==> config.mk <==
export PLATFORM = ihp-sg13g2
export DESIGN_NAME = feeder_dispense_ctrl
export DESIGN_NICKNAME = d
export VERILOG_FILES = /design/src/rtl/feeder_dispense_ctrl_pkg.sv /design/src/rtl/feeder_dispense_ctrl_sensor_debounce.sv /design/src/rtl/feeder_dispense_ctrl.sv
export SDC_FILE = /design/constraint.sdc
export NUM_CORES = 1
export LEC_CHECK = 0
export BUFFER_PORTS_ARGS = -buffer_cell sg13g2_buf_1
export CAP_MARGIN = 0
export CORE_ASPECT_RATIO = 0.7
export CORE_MARGIN = 20
export CORE_UTILIZATION = 65
export CTS_BUF_LIST = sg13g2_buf_16
export CTS_CLUSTER_SIZE = 7
export DETAILED_ROUTE_END_ITERATION = 8
export PLACE_DENSITY = 0.89
export SLEW_MARGIN = 20
export SYNTH_ARGS = -nofsm -noshare
export SYNTH_HDL_FRONTEND = slang
export SYNTH_SLANG_ARGS = --single-unit
==> constraint.sdc <==
create_clock -name clk -period 3.4 [get_ports clk]
set_input_delay 0.34 -clock clk [delete_from_list [all_inputs] [get_ports clk]]
set_output_delay 0.34 -clock clk [all_outputs]
set_load 0.05 [all_outputs]
==> src/rtl/feeder_dispense_ctrl_pkg.sv <==
// Shared state encodings and widths for the feeder timer/dispense stages.
package feeder_dispense_ctrl_pkg;

    localparam int unsigned PORC_W = 3;

    typedef enum logic [2:0] {
        ST_IDLE  = 3'd0,
        ST_LOAD  = 3'd1,
        ST_RUN   = 3'd2,
        ST_GAP   = 3'd3,
        ST_DONE  = 3'd4,
        ST_FAULT = 3'd5
    } state_t;

endpackage

==> src/rtl/feeder_dispense_ctrl_sensor_debounce.sv <==
// Portion sensor conditioning: 2-FF synchronizer, level debouncer and
// registered rising-edge pulse of the debounced level.
module sensor_debounce #(
    parameter int unsigned DEBOUNCE_CYCLES = 16,
    parameter int unsigned CNT_W           = 16
) (
    input  logic clk,
    input  logic rst,
    input  logic sensor_raw,
    output logic level,
    output logic rise
);

    logic             sync1;
    logic             sync2;
    logic             level_q;
    logic [CNT_W-1:0] db_cnt;

    // Level only follows sync2 after it has held the new value long enough.
    always_ff @(posedge clk) begin
        if (rst) begin
            sync1   <= 1'b0;
            sync2   <= 1'b0;
            level   <= 1'b0;
            level_q <= 1'b0;
            rise    <= 1'b0;
            db_cnt  <= '0;
        end else begin
            sync1   <= sensor_raw;
            sync2   <= sync1;
            level_q <= level;
            rise    <= level & ~level_q;
            if (sync2 == level) begin
                db_cnt <= '0;
            end else if (db_cnt == CNT_W'(DEBOUNCE_CYCLES - 1)) begin
                level  <= sync2;
                db_cnt <= '0;
            end else begin
                db_cnt <= db_cnt + CNT_W'(1);
            end
        end
    end

endmodule

==> src/rtl/feeder_dispense_ctrl.sv <==
// Dispensing motor controller: runs the motor until the requested number of
// debounced portion edges is seen, with inter-portion gaps and jam detection.
module feeder_dispense_ctrl
    import feeder_dispense_ctrl_pkg::*;
#(
    parameter int unsigned DEBOUNCE_CYCLES = 16,
    parameter int unsigned GAP_CYCLES      = 8,
    parameter int unsigned TIMEOUT_CYCLES  = 1000,
    parameter int unsigned CNT_W           = 16
) (
    input  logic              clk,
    input  logic              rst,
    input  logic              i_m_on,
    input  logic [PORC_W-1:0] porciones,
    input  logic              sensor_raw,
    input  logic              i_clear,
    output logic              o_motor_on,
    output logic              o_busy,
    output logic              o_done,
    output logic              o_fault,
    output logic [PORC_W-1:0] o_count
);

    state_t            state, state_d;
    logic [PORC_W-1:0] target, target_d;
    logic [PORC_W-1:0] count_d;
    logic [CNT_W-1:0]  timer, timer_d;
    logic              i_m_on_q;
    logic              trig;
    logic              portion_evt;
    logic              sensor_level_unused;

    sensor_debounce #(
        .DEBOUNCE_CYCLES (DEBOUNCE_CYCLES),
        .CNT_W           (CNT_W)
    ) u_sensor_debounce (
        .clk        (clk),
        .rst        (rst),
        .sensor_raw (sensor_raw),
        .level      (sensor_level_unused),
        .rise       (portion_evt)
    );

    assign trig = i_m_on & ~i_m_on_q;

    // State, counters and registered outputs; outputs lag the state by one cycle.
    always_ff @(posedge clk) begin
        if (rst) begin
            state      <= ST_IDLE;
            target     <= '0;
            timer      <= '0;
            i_m_on_q   <= 1'b0;
            o_count    <= '0;
            o_motor_on <= 1'b0;
            o_busy     <= 1'b0;
            o_done     <= 1'b0;
            o_fault    <= 1'b0;
        end else begin
            state      <= state_d;
            target     <= target_d;
            timer      <= timer_d;
            i_m_on_q   <= i_m_on;
            o_count    <= count_d;
            o_motor_on <= (state == ST_RUN);
            o_busy     <= (state == ST_LOAD) || (state == ST_RUN) || (state == ST_GAP);
            o_done     <= (state == ST_DONE);
            o_fault    <= (state == ST_FAULT);
        end
    end

    // Next-state logic; the shared timer serves both RUN timeout and GAP pause.
    always_comb begin
        state_d  = state;
        target_d = target;
        timer_d  = timer;
        count_d  = o_count;
        case (state)
            ST_IDLE: begin
                if (trig) begin
                    state_d  = ST_LOAD;
                    target_d = porciones;
                end
            end
            ST_LOAD: begin
                count_d = '0;
                timer_d = '0;
                state_d = (target == '0) ? ST_DONE : ST_RUN;
            end
            ST_RUN: begin
                if (portion_evt) begin
                    count_d = (o_count == '1) ? o_count : o_count + PORC_W'(1);
                    timer_d = '0;
                    state_d = (count_d == target) ? ST_DONE : ST_GAP;
                end else if (timer == CNT_W'(TIMEOUT_CYCLES - 1)) begin
                    state_d = ST_FAULT;
                end else begin
                    timer_d = timer + CNT_W'(1);
                end
            end
            ST_GAP: begin
                if (timer == CNT_W'(GAP_CYCLES - 1)) begin
                    timer_d = '0;
                    state_d = ST_RUN;
                end else begin
                    timer_d = timer + CNT_W'(1);
                end
            end
            ST_DONE: begin
                if (trig) begin
                    state_d  = ST_LOAD;
                    target_d = porciones;
                end else begin
                    state_d = ST_IDLE;
                end
            end
            ST_FAULT: begin
                if (i_clear) begin
                    state_d = ST_IDLE;
                end
            end
            default: begin
                state_d = ST_IDLE;
            end
        endcase
    end

endmodule
==> results of run 1 <==
## power groups by stage
stage               logic (mW)  clock network [mW]  registers [mW]
floorplan                0.138                   0           0.881
global placement         0.185                   0           0.873
detailed placement       0.187                   0           0.875
CTS                      0.189               0.570           0.869
global route             0.213               0.593           0.871
finish                   0.193               0.560           0.869
## logic make-up after synthesis
family / after synthesis / share of synthesized area
XOR/XNOR: 30 / 0.0908
AND/OR/NAND/NOR: 159 / 0.297
AO/OA/AOI/OAI: 27 / 0.0567
flip-flops: 51 / 0.521
buffers and inverters: 17 / 0.0291
other: 1 / 0.00151
multiplexers: 1 / 0.00378
## cell type report
type / instances / area (sq um)
Sequential cell: 51 / 2500
Multi-Input combinational cell: 217 / 2150
Fill cell: 274 / 1290
Clock buffer: 9 / 408
Tie cell: 51 / 370
Timing Repair Buffer: 25 / 181
Inverter: 6 / 32.7
Clock inverter: 5 / 27.2
## flip-flops by register name, summed over array words and instances (netlist names), 3 cells and up
register and flops:
o_count 3, u_sensor_debounce.db_cnt 16, target 3, state 3, timer 16
## layer usage
layer | vias up | wire [um] | share of wire | global-route usage
Metal1 | 1120 | - | - | -
Metal2 | 896 | 3720 | 0.53 | 0.167
Metal3 | 53 | 3000 | 0.43 | 0.104
Metal4 | 0 | 304 | 0.043 | 0
Metal5 | - | 0 | 0 | 0
## placed cells by master (no fill, tap or decap), drive strengths merged, types with 6 or more instances in the layout
| cell | count |
|---|---|
| and2 | 10 |
| a21oi | 13 |
| nor2 | 45 |
| tiehi | 51 |
| nand4 | 12 |
| inv | 11 |
| xor2 | 24 |
| nand3 | 16 |
| nand2b | 9 |
| nor3 | 10 |
| buf | 34 |
| xnor2 | 6 |
| nor4 | 9 |
| nand2 | 22 |
| nor2b | 13 |
| dfrbpq | 51 |
## per-stage QoR
step	setup WS (ns)	hold slack, ns
2_1_floorplan	2.17	0.214
4_1_cts	1.98	0.234
5_1_grt	1.82	0.236
3_3_place_gp	2.03	0.217
3_5_place_dp	1.99	0.226
6_report	1.96	0.228
## final timing paths
check                                  startpoint                                 to  slack (ns)  depth (start not counted)
min reg2reg  u_sensor_debounce.level_q$_SDFF_PP0_  u_sensor_debounce.rise$_SDFF_PP0_        0.23                          1
min          u_sensor_debounce.level_q$_SDFF_PP0_  u_sensor_debounce.rise$_SDFF_PP0_        0.23                          1
max reg2reg                 state[1]$_SDFFE_PP0P_              timer[5]$_SDFFE_PP0P_        1.96                          7
max                         state[1]$_SDFFE_PP0P_              timer[5]$_SDFFE_PP0P_        1.96                          7
## worst max-delay path: stages, from the launching register on
cell,delay (ns)
dfrbpq_1,0.25
nand2b_1,0.21
nand2b_1,0.20
or4_1,0.26
buf_1,0.16
nand4_1,0.09
xor2_1,0.12
nor2_1,0.04
==> flow_metrics.env, run 1 <==
export IMPL_area_growth_pct=18.2
export IMPL_drv_slew=0
export IMPL_gp_congestion=0.463
export IMPL_clkTransAtPathRegs_ns=0.02
export IMPL_endpoint_kind="flop"
export IMPL_h_tree_depth=3
export IMPL_ir_drop_uv=2000
export IMPL_cap_violations=0
export IMPL_drive_gt1_frac=0.0330
export IMPL_wl_mm=7.02
export IMPL_swShare=0.197
export IMPL_vias_per_cell=5.68
export IMPL_postCtsSetupBuffers=0
export IMPL_cts_tree="done"
export IMPL_num_rows=18
export IMPL_ys_types=32
export IMPL_cts_resized=0
export IMPL_ys_seq_elements=51
export IMPL_fp_dieH_um=112
export IMPL_power_internal_mw=1.30
export IMPL_outcome="finished, final reports clean"
export IMPL_yosysTopAreaCell="dfrbpq_1"
export IMPL_final_core_util=0.815
export IMPL_first_pass_iters=4
export IMPL_ant_nets=0
export IMPL_power_mw=1.62
export IMPL_clock_skew_ns=0.00312
export IMPL_grt_pass1_vias=2167
export IMPL_yosysMostFrequentCell="dfrbpq_1"
export IMPL_tightest_slew_ns=0.324
export IMPL_tns_ns=0
export IMPL_io_pins=15
export IMPL_hp_class="reg2reg"
export IMPL_drv_fanout=0
export IMPL_tapCellCount=0
export IMPL_worstPathMaxFanout=8
export IMPL_coreArea_sq_um=6960
export IMPL_grt_max_degree=9
export IMPL_p_comb_frac=0.119
export IMPL_crit_type="reg2reg"
export IMPL_fin_crit_sh=0.424
export IMPL_setup_viol=0
export IMPL_finish_instance_area_sq_um=5670
export IMPL_grt_usage=0.0661
export IMPL_slew_headroom=0.871
export IMPL_yosysTopAreaCellShare=0.521
export IMPL_dp_hpwl_mm=5.23
export IMPL_drt_iter0_markers=161
export IMPL_cellPowerDensity_nw_per_um2=286
export IMPL_fin_nets=369
export IMPL_p_leak_nw=112
export IMPL_synth_area_top_cells="dfrbpq_1 52%, xor2_1 7.3%, nor2_1 6.7%"
export IMPL_cts_buffer_depth=2
export IMPL_drcViolationCount=0
export IMPL_syn_cell_area_sq_um=4800
export IMPL_layoutNonFillerInstCount=364
export IMPL_diodes=0
export IMPL_clkLatencyLatePin_ns=0.16
export IMPL_dp_cells=350
export IMPL_arrival_ns=1.49
export IMPL_required_ns=3.45
export IMPL_start_util=0.690
export IMPL_crit_path_start_kind="flop"
export IMPL_cts_buffers_inserted=9
export IMPL_ys_flop_type="dfrbpq_1"
export IMPL_dr_total_vias=2069
export IMPL_grt_overflow_total=0
export IMPL_seqPwrFrac=0.536
export IMPL_wire_per_inst_um=19.3
export IMPL_synthTopCellsByCount="51 x dfrbpq_1, 44 x nor2_1, 24 x xor2_1"
export IMPL_grt_pass1_wl_mm=12.1
export IMPL_p_switching_mw=0.320
export IMPL_post_route_min_period_ns=1.44
export IMPL_placed_area_sq_um=5230
export IMPL_rsz0062_at_grt="false"
export IMPL_clockRootBuffer="buf_16"
export IMPL_p_clk_frac=0.345
export IMPL_fmax_mhz=693
export IMPL_cts_sinks=51
export IMPL_ys_seq_area_frac=0.521
export IMPL_portBuffers=14
export IMPL_syn_inst=286
export IMPL_die_w_um=143
export IMPL_finalHoldViolations=0
export IMPL_ctsHoldBuffers=0
export IMPL_yosysWarnings=1
export IMPL_die_area_sq_um=16000
export IMPL_antenna_found_initial=0
export IMPL_postSynthAreaPerCell_sq_um=16.8
Power figures use the tool's default switching activity.
==> run 2: changes to the inputs <==
CORE_UTILIZATION = 54   (was 65)
PLACE_DENSITY = 0.79   (was 0.89)
clock period = 1.3 ns   (was 3.4 ns; I/O delays follow)
==> flow_metrics.env, run 2 (synthesis gave the netlist of run 1 again) <==
export IMPL_outcome="finished, final reports clean"
export IMPL_portBuffers=14
export IMPL_p_switching_mw=0.871
export IMPL_grt_max_degree=9
export IMPL_reg_top3="timer (16), u_sensor_debounce.db_cnt (16)"
export IMPL_worstPathMaxFanout=5
export IMPL_rsz0062_at_grt="true"
export IMPL_fmax_mhz=779
export IMPL_ant_nets=0
export IMPL_drcViolationCount=0
export IMPL_grt_pass1_wl_mm=11.8
export IMPL_die_area_sq_um=18100
export IMPL_layoutNonFillerInstCount=380
export IMPL_drive_gt1_frac=0.0605
export IMPL_dp_hpwl_mm=5.59
export IMPL_start_util=0.565
export IMPL_cts_buffer_depth=2
export IMPL_fin_crit_sh=0.987
export IMPL_use_metal4=0
export IMPL_drv_slew=0
export IMPL_grt_pass1_vias=2099
export IMPL_grt_use_metal2=0.132
export IMPL_fin_nets=385
export IMPL_wire_per_inst_um=19.4
export IMPL_post_route_min_period_ns=1.28
export IMPL_holdPathEnd="u_sensor_debounce.sync1$_SDFF_PP0_"
export IMPL_drt_iter0_markers=96
export IMPL_whs_path_depth=2
export IMPL_cap_violations=0
export IMPL_p_comb_frac=0.130
export IMPL_clkLatencyLatePin_ns=0.17
export IMPL_h_tree_depth=3
export IMPL_hold_path_startpoint="sensor_raw"
export IMPL_grt_use_metal3=0.0972
export IMPL_cts_buffers_inserted=9
export IMPL_ctsHoldBuffers=0
export IMPL_ir_drop_uv=8380
export IMPL_fp_dieH_um=119
export IMPL_finalHoldViolations=0
export IMPL_arrival_ns=1.33
export IMPL_setup_slack_ns=0.0169
export IMPL_hp_class="in2reg"
export IMPL_cellPowerDensity_nw_per_um2=738
export IMPL_power_mw=4.31
export IMPL_gp_congestion=0.475
export IMPL_dr_total_vias=2072
export IMPL_r2r_start="timer[3]$_SDFFE_PP0P_"
export IMPL_antenna_found_initial=0
export IMPL_swShare=0.202
export IMPL_grt_usage=0.0561
export IMPL_drv_fanout=0
export IMPL_clkTransAtPathRegs_ns=0.02
export IMPL_r2r_cells=6
export IMPL_crit_type="reg2reg"
export IMPL_vias_per_cell=5.45
export IMPL_wl_mm=7.39
export IMPL_final_cell_mix="51 x tiehi, 48 x dfrbpq_1, 44 x nor2_1"
export IMPL_crit_path_start_kind="flop"
export IMPL_setup_viol=0
export IMPL_io_pins=15
export IMPL_p_clk_frac=0.340
export IMPL_grt_busiest_layer="Metal2"
export IMPL_coreArea_sq_um=8490
export IMPL_r2r_end="timer[15]$_SDFFE_PP0P_"
export IMPL_required_ns=1.35
export IMPL_endpoint_kind="flop"
export IMPL_clock_skew_ns=0.00959
export IMPL_place_ws_ns=0.0425
export IMPL_cts_tree="done"
export IMPL_grt_overflow_total=0
export IMPL_area_growth_pct=21.6
export IMPL_clockRootBuffer="buf_16"
export IMPL_rrSetupSlack_ns=0.02
export IMPL_first_pass_iters=4
export IMPL_tightest_slew_ns=0.232
export IMPL_power_internal_mw=3.44
export IMPL_tapCellCount=0
export IMPL_num_rows=20
export IMPL_slew_headroom=0.907
export IMPL_seqPwrFrac=0.529
export IMPL_diodes=0
export IMPL_die_w_um=153
export IMPL_dp_cells=362
export IMPL_final_common_cell="tiehi"
export IMPL_p_leak_nw=198
export IMPL_tns_ns=0
export IMPL_cts_sinks=51
run 2: power groups by stage:
| stage | Combinational (mW) | Sequential [mW] | Clock (mW) |
|---|---|---|---|
| floorplan | 0.362 | 2.30 | 0 |
| global placement | 0.520 | 2.29 | 0 |
| detailed placement | 0.532 | 2.29 | 0 |
| CTS | 0.539 | 2.28 | 1.50 |
| global route | 0.610 | 2.28 | 1.55 |
| finish | 0.561 | 2.28 | 1.47 |
run 2: layout make-up:
class / count / area, sq um
clock buffers: 9 / 408
clock inverters: 5 / 27.2
fillers: 392 / 2660
inverters: 6 / 32.7
multi-input cells: 217 / 2180
flip-flops and latches: 51 / 2500
tie cells: 51 / 370
repair buffers: 41 / 305
run 2: worst max path at each step:
stage                                                          to  slack [ns]                                    from
after floorplan           u_sensor_debounce.db_cnt[15]$_SDFF_PP0_        0.07  u_sensor_debounce.db_cnt[0]$_SDFF_PP0_
after global placement                     timer[15]$_SDFFE_PP0P_        0.05                   timer[3]$_SDFFE_PP0P_
after detailed placement                   timer[15]$_SDFFE_PP0P_        0.04                   timer[3]$_SDFFE_PP0P_
after CTS                                  timer[15]$_SDFFE_PP0P_        0.04                   timer[3]$_SDFFE_PP0P_
after global routing                       timer[15]$_SDFFE_PP0P_       -0.06                   timer[3]$_SDFFE_PP0P_
final                                      timer[15]$_SDFFE_PP0P_        0.02                   timer[3]$_SDFFE_PP0P_
run 2: metrics by stage:
stage | area (sq um) | hold slack [ns] | utilization
floorplan | 5160 | 0.214 | -
CTS | 5760 | 0.107 | 0.679
global route | 5830 | 0.121 | 0.687
detailed placement | 5330 | 0.227 | 0.627
global placement | 5330 | 0.217 | 0.627
finish | 5830 | 0.117 | 0.687
run 2: per-layer routing:
metal   wire length (um)  share of wire  up-vias
Metal5                 0              0        -
Metal4               107          0.014        0
Metal2              3840           0.52      888
Metal1                 -              -     1156
Metal3              3450           0.47       28
run 2: critical path, cell delays in order (launching register included):
cell	delay [ns]
dfrbpq_1	0.23
nand4_1	0.23
nor4_2	0.19
nand4_1	0.22
or2_1	0.16
xor2_1	0.10
nor2_1	0.05
run 2: repair_timing:
item,in CTS,in global routing
endpoints found under the setup margin,0,11
setup buffers,0,4
gates resized for setup,0,8
